File: src/rtl/reg_pkg.sv
// Shared widths and types for the register file and its write-select encoder.
package reg_pkg;

  parameter int DATA_W = 16;
  parameter int NREGS  = 16;
  parameter int IDX_W  = 4;
  parameter int WL_W   = 16;

  typedef logic [DATA_W-1:0] word_t;
  typedef logic [IDX_W-1:0]  idx_t;
  typedef logic [WL_W-1:0]   wordline_t;

endpackage

File: src/rtl/wl_encode.sv
// Turns the one-hot write wordline into a register index plus valid/multi-hot flags.
module wl_encode
  import reg_pkg::*;
(
  input  logic [WL_W-1:0]  i_wordline,
  output logic [IDX_W-1:0] o_idx,
  output logic             o_valid,
  output logic             o_multi
);

  logic [IDX_W:0]   w_count;
  logic [IDX_W-1:0] w_idxOr;

  // The index is an OR of set-bit positions; it only means something when o_valid is high.
  always_comb begin
    w_count = '0;
    w_idxOr = '0;
    for (int i = 0; i < WL_W; i++) begin
      if (i_wordline[i]) begin
        w_count = w_count + 1'b1;
        w_idxOr = w_idxOr | IDX_W'(i);
      end
    end
  end

  assign o_idx   = w_idxOr;
  assign o_valid = (w_count == (IDX_W+1)'(1));
  assign o_multi = (w_count >  (IDX_W+1)'(1));

endmodule

File: src/rtl/reg_file.sv
// Register file with write-through bypass, a busy-bit scoreboard for hazard
// stalls, and a sticky error flag for malformed write wordlines.
module reg_file #(
  parameter int DATA_W = reg_pkg::DATA_W,
  parameter int NREGS  = reg_pkg::NREGS
) (
  input  logic              clk,
  input  logic              reset,
  input  logic [15:0]       Wordline,
  input  logic [DATA_W-1:0] writeData,
  input  logic [3:0]        readIdA,
  input  logic [3:0]        readIdB,
  output logic [DATA_W-1:0] readDataA,
  output logic [DATA_W-1:0] readDataB,
  input  logic              issueValid,
  input  logic [3:0]        issueId,
  output logic              busyA,
  output logic              busyB,
  output logic              stall,
  output logic              wlError
);

  localparam int IDX_W = reg_pkg::IDX_W;

  logic [DATA_W-1:0] r_regs [NREGS];
  logic [NREGS-1:0]  r_busy;
  logic              r_wlError;

  logic [IDX_W-1:0]  w_wlIdx;
  logic              w_wlValid;
  logic              w_wlMulti;
  logic              w_hitA;
  logic              w_hitB;
  logic [NREGS-1:0]  w_busyNext;

  wl_encode u_wlEnc (
    .i_wordline (Wordline),
    .o_idx      (w_wlIdx),
    .o_valid    (w_wlValid),
    .o_multi    (w_wlMulti)
  );

  always_ff @(posedge clk) begin
    if (reset) begin
      for (int k = 0; k < NREGS; k++) begin
        r_regs[k] <= '0;
      end
    end else begin
      for (int k = 0; k < NREGS; k++) begin
        if (w_wlValid && (w_wlIdx == IDX_W'(k))) begin
          r_regs[k] <= writeData;
        end
      end
    end
  end

  // Write-back clears first, then a same-cycle issue re-sets the bit so the new producer wins.
  always_comb begin
    w_busyNext = r_busy;
    for (int k = 0; k < NREGS; k++) begin
      if (w_wlValid && (w_wlIdx == IDX_W'(k))) begin
        w_busyNext[k] = 1'b0;
      end
      if (issueValid && (issueId == IDX_W'(k))) begin
        w_busyNext[k] = 1'b1;
      end
    end
  end

  always_ff @(posedge clk) begin
    if (reset) begin
      r_busy    <= '0;
      r_wlError <= 1'b0;
    end else begin
      r_busy <= w_busyNext;
      if (w_wlMulti) begin
        r_wlError <= 1'b1;
      end
    end
  end

  always_comb begin
    w_hitA    = w_wlValid && (w_wlIdx == readIdA);
    w_hitB    = w_wlValid && (w_wlIdx == readIdB);
    readDataA = w_hitA ? writeData : r_regs[readIdA];
    readDataB = w_hitB ? writeData : r_regs[readIdB];
    busyA     = r_busy[readIdA] && !w_hitA;
    busyB     = r_busy[readIdB] && !w_hitB;
    stall     = busyA || busyB;
  end

  assign wlError = r_wlError;

endmodule

File: config.mk
export PLATFORM = ihp-sg13g2
export DESIGN_NAME = reg_file
export DESIGN_NICKNAME = d
export VERILOG_FILES = /design/src/rtl/reg_pkg.sv /design/src/rtl/wl_encode.sv /design/src/rtl/reg_file.sv
export SDC_FILE = /design/constraint.sdc
export NUM_CORES = 1
export LEC_CHECK = 0
export ABC_CLOCK_PERIOD_IN_PS = 3700
export BUFFER_PORTS_ARGS = -buffer_cell sg13g2_buf_2
export CORE_AREA = 20 20 292 295
export CTS_CLUSTER_SIZE = 4
export DETAILED_ROUTE_END_ITERATION = 10
export DIE_AREA = 0 0 312 315
export PLACE_DENSITY = 0.63
export SLEW_MARGIN = 20
export SYNTH_ARGS = -nofsm -noshare
export SYNTH_HDL_FRONTEND = slang
export SYNTH_SLANG_ARGS = --single-unit
export TNS_END_PERCENT = 50
File: constraint.sdc
create_clock -name clk -period 3.7 [get_ports clk]
set_clock_uncertainty 0.2 [all_clocks]
set_input_delay 0.74 -clock clk [delete_from_list [all_inputs] [get_ports clk]]
set_output_delay 0.74 -clock clk [all_outputs]
set_load 0.005 [all_outputs]
==> run summary, run 1 <==
The flow ran to the end, but the final reports show violations. The checks that failed: max-fanout violations, negative setup slack. The average size of a mapped cell came out at 20.08 um^2. The critical path data required time came out at 2.76 ns. The number of filler cells placed in the layout is 3945. The maximum number of buffers from clock root to sink came out at 3.

The insertion delay to the later sink of the worst-skew pair came out at 0.40 ns. Once detail routing completed, the nets flagged for antenna violations numbered 0. Setup repair after global routing could not meet its margin everywhere. Along the worst path, the maximum fanout reaches 7. Pin placement for this block handled 83 I/O pins. The depth of the worst register-to-register path came out at 2. The number of max-fanout violations in the final report is 1. The number of violations reported at the end of detailed-routing iteration 0 came out at 868. The combined area of the multi-input logic cells came out at 16370 um^2. The residual DRC count came out at 0. The number of standard cells in the layout, taps in and fillers out is 2160. The pre-CTS worst setup slack came out at -0.2774 ns. Once placement completed, the tool counted placed cells totaling 2049.

The repair_antennas step left the layout with diodes totalling 0. The number of detailed-route iterations in the first pass is 5. The area growth from synthesis to layout is 20.15%. Dividing the detail-routed wire length by the instance count gives 36.23 um. The delay of the slowest cell on the worst path came out at 0.25 ns. The capturing instance or port of the critical path is readDataA[6]. The site row count is 72. The static leakage is 2.413 uW. The total vias in the final route is 13910. The via count of the first global-routing pass is 14273.

The instance count of the mapped netlist came out at 1644. The final setup slack of the worst path is -0.1999 ns. The critical register-to-register path endpoint is r_regs[7][0]. The synthesized netlist occupies a cell area of 33010 um^2. The first global-routing pass estimated 114.0 mm of wire. The leading register cell type out of synthesis is sg13g2_dfrbpq_1. The well-tap cell count is 0. The critical path start-end classification is input port to primary output. The maximum VDD drop came out at 8814 uV. The fmax is 256.4 MHz. The number of clock sinks came out at 273. For this design, the slowest cell found on the critical path is sg13g2_a221oi_1. The global route total overflow came out at 0. TritonCTS built the clock tree.

The count of port buffers added during placement came out at 82. The H-tree was split into 4 levels. Synthesis instantiated 37 different standard cells from the library. The routed via count divided by cell count came out at 6.440.

In this run, synthesis produced a sequential element count of 273. Overall power consumption after layout is estimated at 10020 uW. After synthesis, flip-flops and latches occupy 40.52% of the total area. The final-report hold violation count was 0.

The final HPWL from detailed placement is 58.68 mm. The die boundary width is 312 um. In this run the critical register-to-register path is launched from r_regs[7][0].

After routing, the total negative slack on setup checks comes to -5.451 ns. The final critical-path share of the clock period is 105.4%. The floorplan step defined a core boundary enclosing 73940 um^2. The total wire length after detailed routing is 78.26 mm.

Cells with a size suffix above 1 make up 14.86% of the layout. The critical path goes through buf_8 > xnor2_1 > xnor2_1 > buf_1 > xor2_1 > buf_2 > buf_1 > a221oi_1 > xnor2_1 > xnor2_1 > buf_2 > buf_8 > mux2_1 > a22oi_1 > a221oi_1 > buf_8 > buf_16 > mux2_1 > buf_2. The number of antenna violations at the first check in global routing is 0.

STA classifies the critical path startpoint as an input port. The time the final worst path needs with I/O delays and setup came out at 3.900 ns. The effective utilization at floorplan is 44.64%. For the worst setup path, the data arrival time is 2.96 ns. After clock tree synthesis, the clock-pin slew on the worst setup and hold paths is 0.02 ns.

The slew of the pin with the lowest slew margin is 0.4315 ns. In this run the clock root is driven by a sg13g2_buf_8. The net total in the final layout came out at 2196.

The areal power density over the cells came out at 252.7 nW/um^2. The max-slew headroom at the worst pin is 82.79%. At the end of routability-driven placement, the weighted congestion stood at 0.4815. The count of synthesis-stage warnings from yosys came out at 1. The worst setup path is captured at a primary output. The most numerous cell type found on the critical path is sg13g2_xnor2_1. The launch point of the critical path is Wordline[1]. The reported max-cap violation count is 0. The die boundary height came out at 315 um. The full die area is 98280 um^2. The flip-flop and latch area came out at 13370 um^2. The number of buffers inserted during clock tree synthesis came out at 86. The final core utilization is 53.64%. The pin count of the biggest net entering global routing is 17. The final-report max-slew violation count came out at 0. The worst reg-to-reg setup slack came out at 2.92 ns. The all-layer global routing usage is 10.32%. The tightest min-delay check is of the flop to flop type. Setup violations remaining at the end of the flow were counted as 35.
==> routing by layer <==
layer	GRT usage, %	wire length [um]	up-vias
Metal1	-	-	6950
Metal2	25.07	40020	6591
Metal3	16.82	35160	369
Metal4	0.2883	3080	0
Metal5	0	0	-
==> kinds of logic after synthesis <==
kind of cell | share of synthesized area [%]
XOR/XNOR | 1.143
flip-flops | 40.52
multiplexers | 27.26
other | 0.02199
AO/OA/AOI/OAI | 6.787
buffers and inverters | 9.895
AND/OR/NAND/NOR | 14.37
==> cell usage in the layout, fill, tap and decap left out, types with 5 or more instances in the layout <==
| master | n |
|---|---|
| sg13g2_mux2_1 | 117 |
| sg13g2_mux4_1 | 171 |
| sg13g2_nor2_1 | 31 |
| sg13g2_a21oi_2 | 31 |
| sg13g2_buf_4 | 13 |
| sg13g2_a221oi_1 | 5 |
| sg13g2_nor4_1 | 9 |
| sg13g2_and2_1 | 10 |
| sg13g2_tiehi | 273 |
| sg13g2_mux2_2 | 18 |
| sg13g2_buf_1 | 200 |
| sg13g2_nor3_1 | 10 |
| sg13g2_xor2_1 | 12 |
| sg13g2_buf_8 | 21 |
| sg13g2_nand4_1 | 8 |
| sg13g2_buf_16 | 100 |
| sg13g2_nor2b_1 | 123 |
| sg13g2_inv_1 | 16 |
| sg13g2_dfrbpq_1 | 273 |
| sg13g2_a21o_1 | 9 |
| sg13g2_a22oi_1 | 14 |
| sg13g2_buf_2 | 128 |
| sg13g2_nand2b_1 | 5 |
| sg13g2_a21oi_1 | 140 |
| sg13g2_xnor2_1 | 14 |
| sg13g2_and3_1 | 14 |
| sg13g2_o21ai_1 | 20 |
| sg13g2_nand2_1 | 338 |
| sg13g2_nand3_1 | 17 |
==> worst min-delay path by stage <==
| stage | slack, ns | start | end | cells past startpoint |
|---|---|---|---|---|
| after CTS | 0.11 | r_regs[10][11] | r_regs[10][11] | 2 |
| after global placement | 0.09 | r_regs[10][1] | r_regs[10][1] | 2 |
| after global routing | 0.12 | r_regs[1][9] | r_regs[1][9] | 2 |
| after detailed placement | 0.1 | r_regs[10][11] | r_regs[10][11] | 2 |
| final | 0.11 | r_regs[10][11] | r_regs[10][11] | 2 |
| after floorplan | 0.08 | r_regs[0][10] | r_regs[0][10] | 2 |
==> final cells by class <==
class	instances	share of cell area [%]
clock inverter	2	0.03202
clock buffer	97	11.04
multi-input combinational	1134	41.28
timing repair buffer	365	8.711
inverter	16	0.2242
sequential	273	33.72
tie	273	4.996
==> power breakdown <==
part,total [uW],switching [uW],internal [uW]
Combinational,861,393,468
Sequential,4060,14.1,4040
Clock,5100,1330,3770
==> per-stage QoR <==
| step | area (um^2) | hold slack (ns) |
|---|---|---|
| CTS | 39570 | 0.1052 |
| detailed placement | 34950 | 0.09928 |
| global placement | 34950 | 0.09159 |
| finish | 39660 | 0.1058 |
| global route | 39660 | 0.1219 |
| floorplan | 35000 | 0.08253 |
==> sequential cells by signal, indices dropped and copies added (netlist names) <==
register and flops:
wlError 1, r_busy 16, r_regs 256
==> critical path: cells and delay by family <==
family	cells	cell delay, ns
xor gates and xnor gates	5	0.55
buffers and inverters	9	0.85
AOI/OAI and AO/OA	3	0.51
muxes	2	0.30
==> timing repair <==
action                                  in CTS  in global routing
gates cloned                                 0                  0
pin swaps                                   12                 10
setup buffers                                9                  4
resized for setup                           16                  6
hold buffers                                 0                  0
endpoints found under the setup margin      35                 35
==> cells in the mapped netlist, types with 10 or more instances <==
library cell	n	area, um^2
sg13g2_a22oi_1	14	151.9
sg13g2_xor2_1	12	174.2
sg13g2_inv_1	16	87.09
sg13g2_nand3_1	17	154.2
sg13g2_nor2_1	32	232.2
sg13g2_nor2b_1	123	1116
sg13g2_nor3_1	10	90.72
sg13g2_buf_4	19	275.8
sg13g2_a21oi_2	31	450.0
sg13g2_a21oi_1	140	1270
sg13g2_and3_1	14	177.8
sg13g2_nand2_1	338	2453
sg13g2_buf_1	121	878.2
sg13g2_buf_8	67	1580
sg13g2_and2_1	10	90.72
sg13g2_mux2_2	18	359.3
sg13g2_mux2_1	117	2123
sg13g2_xnor2_1	14	203.2
sg13g2_o21ai_1	20	181.4
sg13g2_mux4_1	171	6516
sg13g2_dfrbpq_1	273	13370
Power figures use the tool's default switching activity.
==> run 2, diff against run 1 <==
Settings changed: PLACE_DENSITY 0.63 to 0.67.
==> run 2 against run 1 <==
  * The run still ends with max-fanout violations, negative setup slack unresolved
  * Fmax fell by 0.38%
  * Combinational power down 2%
  * Sequential cell count unchanged
  * Final cell count decreased by 0.32%
  * Total power hardly changed
  * Worst setup slack worse by 0.015 ns
  * Clock power hardly changed
  * First-iteration DRC count decreased by 1.5%
  * Routed wire length rose by 1.6%
  * Register-to-register slack got worse by 0.02 ns
  * Final area is 0.23% lower
  * Critical path type unchanged
  * Largest cell class unchanged
  * Largest power group unchanged
==> run summary, run 2 (synthesized netlist as in run 1, its figures left out) <==
The flow ran to the end, but the final reports show violations. The checks that failed: max-fanout violations, negative setup slack. The max-slew headroom at the worst pin came out at 83.04% (+0.25 points). The fmax came out at 255.4 MHz (-0.38%). The critical-path maximum fanout came to 8 (+1).

The reported max-cap violation count was 0 (unchanged). The static leakage is 2.439 uW (+1.1%). The core area is 73940 um^2 (unchanged). The data arrival time of the worst path came out at 2.97 ns (about the same). The number of clock sinks came out at 273 (unchanged).

The time the final worst path needs with I/O delays and setup came to 3.915 ns (+0.01499 ns). The global route total overflow came out at 0 (unchanged). The average wire per standard cell came out at 36.92 um (+1.9%).

The insertion delay to the later sink of the worst-skew pair is 0.39 ns (about the same). Ranked by flip-flop count, first place goes to r_regs. In the layout the commonest cells are sg13g2_nand2_1, sg13g2_dfrbpq_1, sg13g2_tiehi. The wire length of the first global-routing pass is 115.7 mm (+1.5%).

The number of buffers inserted during clock tree synthesis came to 86 (unchanged). Clock tree synthesis selected as its root buffer the cell sg13g2_buf_8. The critical path launch point type is an input port. The clock-pin slew reported for the worst setup and hold paths after clock tree synthesis came out at 0.02 ns (about the same). The final instance area is 39570 um^2 (-0.23%).

The final HPWL from detailed placement came out at 58.85 mm (+0.29%). The site row count is 72 (unchanged). The final count of negative-setup-slack endpoints came to 35 (unchanged).

The number of antenna violations at the first check in global routing is 1 (+1). The post-placement cell area came out at 34940 um^2 (about the same). The final core utilization came out at 53.51% (-0.12 points). The routed via count divided by cell count is 6.576 (+2.1%).

The all-layer global routing usage is 10.41% (+0.086 points). The total wire length after detailed routing is 79.48 mm (+1.6%). The critical path data required time came to 2.76 ns (about the same).

The number of violations reported at the end of detailed-routing iteration 0 is 855 (-1.5%). The well-tap cell count is 0 (unchanged). STA classifies the critical path endpoint as a primary output. The slew of the pin with the lowest slew margin came out at 0.4252 ns (-0.006338 ns). The final-report max-slew violation count is 0 (unchanged). The number of cells after detailed placement is 2043 (-0.29%). The number of detailed-route iterations in the first pass came out at 5 (unchanged).

The critical path start-end classification is input port to primary output. The number of standard cells in the layout, taps in and fillers out is 2153 (-0.32%). The maximum level of the CTS H-tree is 4 (unchanged). The die boundary height is 315 um (unchanged). The final critical-path share of the clock period is 105.8% (+0.41 points). The full die area is 98280 um^2 (unchanged).

The maximum VDD drop is 7506 uV (-15%). The area growth from synthesis to layout came out at 19.88%. The areal power density over the cells is 253.4 nW/um^2 (+0.29%). The residual DRC count came out at 0 (unchanged). The via count of the first global-routing pass came out at 14333 (+0.42%).

The maximum number of buffers from clock root to sink was 3 (unchanged). The number of I/O pins is 83 (unchanged). The net total in the final layout is 2188 (-0.36%). The count of nets left with antenna violations after detail routing came out at 0 (unchanged). The die boundary width came out at 312 um (unchanged). In this run the worst hold path is classified as flop to flop. The pin count of the biggest net entering global routing is 17 (unchanged). The proportion of layout cells with a drive suffix above 1 came out at 15.01% (+0.15 points). The count of port buffers added during placement is 82 (unchanged). The total vias in the final route is 14158 (+1.8%).

The final setup slack of the worst path came out at -0.2149 ns (-0.01498 ns). The quantity of hold-fixing buffers added after cts was 0 (unchanged). The effective utilization at floorplan came out at 44.64% (unchanged).

Setup repair after global routing could not meet its margin everywhere. TritonCTS built the clock tree. Leaving out fill and tap cells, the most frequent cell in the layout is sg13g2_nand2_1. The routability-driven placement congestion ratio is 0.4958 (+3.0%). The number of flip-flops in the largest register is 256 (unchanged). The final-report hold violation count came to 0 (unchanged). The number of max-fanout violations in the final report came out at 1 (unchanged).
==> run 2: cell count changes in the layout (fill, tap and decap cells not counted), moves of 3 or more <==
| cell | delta |
|---|---|
| sg13g2_buf_2 | +10 |
| sg13g2_buf_4 | -6 |
| sg13g2_buf_8 | -3 |
| sg13g2_buf_1 | -10 |
==> run 2: area by class of cell <==
cell class / instances / area (um^2)
Antenna cell: 1 / 5.443
Clock buffer: 97 / 4378
Clock inverter: 2 / 12.70
Fill cell: 3868 / 34370
Inverter: 16 / 88.91
Multi-Input combinational cell: 1134 / 16370
Sequential cell: 273 / 13370
Tie cell: 273 / 1981
Timing Repair Buffer: 357 / 3360
==> run 2: power breakdown <==
group	total, uW	switching [uW]	internal (uW)
Clock	5120	1350	3770
Combinational	848	397	451
Sequential	4060	14.3	4040
Total	10000	1760	8260
==> run 2: critical path, stage by stage <==
cell and delay [ns]:
sg13g2_buf_16 0.06, sg13g2_xnor2_1 0.08, sg13g2_xnor2_1 0.16, sg13g2_xnor2_1 0.17, sg13g2_mux2_2 0.22, sg13g2_a221oi_1 0.16
sg13g2_xnor2_1 0.14, sg13g2_xnor2_1 0.14, sg13g2_buf_8 0.11, sg13g2_a21oi_2 0.05, sg13g2_or4_1 0.21, sg13g2_a221oi_1 0.23
sg13g2_buf_8 0.16, sg13g2_buf_16 0.09, sg13g2_mux2_1 0.16, sg13g2_buf_2 0.09
==> run 2: what timing repair did <==
action	4_1_cts	5_1_grt
endpoints found under the hold margin	0	0
gates resized for setup	9	4
cloned	0	0
pin swaps	2	3
endpoints found under the setup margin	35	35
setup buffers	5	5
==> run 2: layer usage <==
metal	vias up	GRT usage, %	wire [um]
Metal1	6926	-	-
Metal5	-	0	43
Metal4	4	0.5940	3573
Metal3	490	16.88	35820
Metal2	6738	25.08	40050
==> run 2: metrics by stage <==
stage / power (uW) / TNS [ns] / setup slack (ns) / hold slack (ns)
finish: 10030 / -6.095 / -0.2149 / 0.1048
CTS: 10000 / -5.817 / -0.2140 / 0.1043
global route: 10220 / -10.41 / -0.3400 / 0.1197
floorplan: 4802 / -0.09426 / -0.009123 / 0.08253
detailed placement: 4897 / -13.33 / -0.2720 / 0.09829
global placement: 4883 / -6.029 / -0.1842 / 0.09290
==> run 2: path summary, 6_finish.rpt <==
check | start | to | slack, ns | depth (start not counted)
max | Wordline[1] | readDataA[4] | -0.21 | 16
min | r_regs[10][1] | r_regs[10][1] | 0.10 | 2
max reg2reg | r_regs[11][7] | r_regs[11][7] | 2.90 | 2
min reg2reg | r_regs[10][1] | r_regs[10][1] | 0.10 | 2
==> run 3, diff against run 2 <==
Settings changed: ABC_CLOCK_PERIOD_IN_PS 3700 to 4950, PLACE_DENSITY 0.67 to unset.
Clock period 3.7 ns to 4.95 ns, I/O delays scaled along.
==> run 3 against run 2 <==
  * The flow finishes with violations (max-fanout violations)
  * Clock power shrank 26%
  * Sequential cell count did not move
  * Final cell count fell by 3.1%
  * First-iteration DRC count decreased by 8.3%
  * Sequential share of layout area rose by 0.95 points
  * Die area unchanged
  * Highest routed layer unchanged
  * Worst setup slack better by 0.42 ns
  * Final area down 2.7%
==> run summary, run 3 (synthesized netlist as in run 1, its figures left out) <==
The flow ran to the end, but the final reports show violations. The final reports fail on max-fanout violations. The delay of the slowest cell on the worst path came out at 0.25 ns (+0.02 ns). The final-report max-slew violation count came out at 0 (unchanged). The number of max-fanout violations in the final report is 2 (+1). The final HPWL from detailed placement came to 59.00 mm (+0.25%). The highest-delay cell along the critical path is sg13g2_xnor2_1. The insertion delay to the later sink of the worst-skew pair came out at 0.39 ns (about the same).

The global route total overflow is 0 (unchanged). The slew of the pin with the lowest slew margin is 0.8727 ns (+0.4476 ns). The critical-path maximum fanout came out at 8 (unchanged). The length of routed Metal3 wiring is 35.76 mm (-0.18%).

The number of buffers and inverters on the critical path was 6 (+1). The clock-pin slew reported for the worst setup and hold paths after clock tree synthesis came out at 0.02 ns (about the same). The Metal4 wire length is 3.864 mm (+8.1%). The routability-driven placement congestion ratio is 0.4895 (-1.3%). The effective utilization at floorplan was 44.64% (unchanged). The number of buffers inserted during clock tree synthesis is 86 (unchanged).

The wire length on Metal2 is 39.63 mm (-1.0%). The worst setup path is launched from an input port. The routed via count divided by cell count is 6.620 (+0.67%).

The proportion of layout cells with a drive suffix above 1 came out at 12.30% (-2.7 points). The static leakage came out at 2.479 uW (+1.7%). The residual DRC count is 0 (unchanged). Setup repair after global routing left no endpoint under its margin. On the critical path the largest part of the delay comes from buffers and inverters. The final count of negative-setup-slack endpoints came out at 0 (-100%). The core area came out at 73940 um^2 (unchanged). The leading cell type in the layout, fill and taps excluded is sg13g2_nand2_1. The number of filler cells placed in the layout came out at 3946 (+2.0%). The die boundary height came out at 315 um (unchanged). The number of cells after detailed placement is 1981 (-3.0%).

The setup total negative slack came out at 0 ns (+6.095 ns). STA classifies the critical path endpoint as a primary output. The final-report hold violation count was 0 (unchanged). In the finished design, the share of the clock period the worst path needs comes to 95.87%. The net total in the final layout is 2118 (-3.2%). The average wire per standard cell came out at 38.03 um (+3.0%). The critical path goes through buf_2 > xnor2_1 > xnor2_1 > xnor2_1 > buf_1 > xnor2_1 > xnor2_1 > buf_1 > nor2_1 > nor3_1 > a22oi_1 > a221oi_1 > buf_2 > buf_1 > mux2_1 > buf_2. The cell sitting at the root of the clock tree is a sg13g2_buf_8. The max-slew headroom at the worst pin came to 65.19% (-18 points). The critical path start-end classification is input port to primary output. The count of nets left with antenna violations after detail routing came to 0 (unchanged). The all-layer global routing usage is 10.42% (+0.013 points). The fmax is 210.7 MHz.

The areal power density over the cells is 193.1 nW/um^2 (-24%). The maximum VDD drop is 3534 uV (-53%). The number of clock sinks is 273 (unchanged). The maximum level of the CTS H-tree is 4 (unchanged). The class of the tightest hold or removal check is flop to flop. The total vias in the final route came to 13809 (-2.5%). The full die area is 98280 um^2 (unchanged). The wire length of the first global-routing pass is 115.3 mm (-0.42%).

The number of standard cells in the layout, taps in and fillers out is 2086 (-3.1%). The critical path data required time is 3.76 ns (+1.00 ns). The number of violations reported at the end of detailed-routing iteration 0 is 784 (-8.3%).

Ranked by flip-flop count, first place goes to r_regs. The maximum number of buffers from clock root to sink is 3 (unchanged). The cell that appears most often on the critical path is sg13g2_xnor2_1. The number of I/O pins is 83 (unchanged). The reported max-cap violation count is 0 (unchanged). The count of port buffers added during placement came to 82 (unchanged).

The flip-flop and latch area came to 13370 um^2 (unchanged). The die boundary width is 312 um (unchanged). The number of antenna violations at the first check in global routing came to 1 (unchanged). The site row count is 72 (unchanged). The well-tap cell count is 0 (unchanged). The number of detailed-route iterations in the first pass came out at 5 (unchanged). The total wire length after detailed routing is 79.33 mm (-0.20%). The number of flip-flops in the largest register is 256 (unchanged). The pin count of the biggest net entering global routing came to 17 (unchanged). The data arrival time of the worst path came out at 3.56 ns (+0.59 ns). Leaving out fill and tap cells, the most frequent cells in the layout are sg13g2_nand2_1, sg13g2_dfrbpq_1, sg13g2_tiehi. The combined area of the multi-input logic cells was 16360 um^2 (about the same).

The time the final worst path needs with I/O delays and setup came out at 4.746 ns. The via count of the first global-routing pass came out at 13997 (-2.3%). The area growth from synthesis to layout is 16.61%. TritonCTS built the clock tree.
## run 3: cell count changes in the layout (fill, tap and decap cells not counted), sizes merged
cell / delta
buf: -70
antennanp: +3
## run 3: through the flow
step / setup slack, ns / hold slack, ns / area, um^2 / util [%] / total power (uW)
2_1_floorplan: 0.7408 / 0.08253 / 34980 / - / 3589
3_3_place_gp: 0.1595 / 0.09239 / 34060 / 46.06 / 3615
3_5_place_dp: 0.02994 / 0.09966 / 34060 / 46.06 / 3627
4_1_cts: 0.02807 / 0.1040 / 38450 / 52.00 / 7415
5_1_grt: 0.01107 / 0.1203 / 38470 / 52.03 / 7580
6_report: 0.2043 / 0.1036 / 38490 / 52.06 / 7431
## run 3: final timing paths
kind,start,endpoint,slack (ns),cells after the start
min reg2reg,r_regs[8][12],r_regs[8][12],0.10,2
max,Wordline[1],readDataA[7],0.20,16
min,r_regs[8][12],r_regs[8][12],0.10,2
max reg2reg,r_regs[14][14],r_regs[14][14],4.17,2
## run 3: power by group
part / internal [uW] / switching (uW) / total (uW)
logic: 301 / 288 / 589
registers: 3020 / 10.8 / 3030
clock network: 2820 / 989 / 3810
total: 6140 / 1290 / 7430
## run 3: repair_timing
action / CTS / global route
resized for setup: 0 / 2
hold endpoints to repair: 0 / 0
setup buffers: 0 / 2
endpoints found under the setup margin: 0 / 14
hold buffers: 0 / 0
## run 3: metal layers
metal | GRT usage, % | share of wire [%]
Metal2 | 25.40 | 50
Metal3 | 16.83 | 45
Metal4 | 0.3931 | 4.9
Metal5 | 0 | 0.095
## run 3: layout make-up
cell class	count	area share (%)
Antenna cell	4	0.05657
Clock buffer	97	11.37
Clock inverter	2	0.03300
Inverter	16	0.2263
Multi-Input combinational cell	1134	42.51
Sequential cell	273	34.75
Tie cell	273	5.148
Timing Repair Buffer	287	5.906
## run 3: worst min-delay path: stages, from the launching register on
cell and delay, ns:
sg13g2_dfrbpq_1 0.18, sg13g2_nand2_1 0.04, sg13g2_a21oi_1 0.05
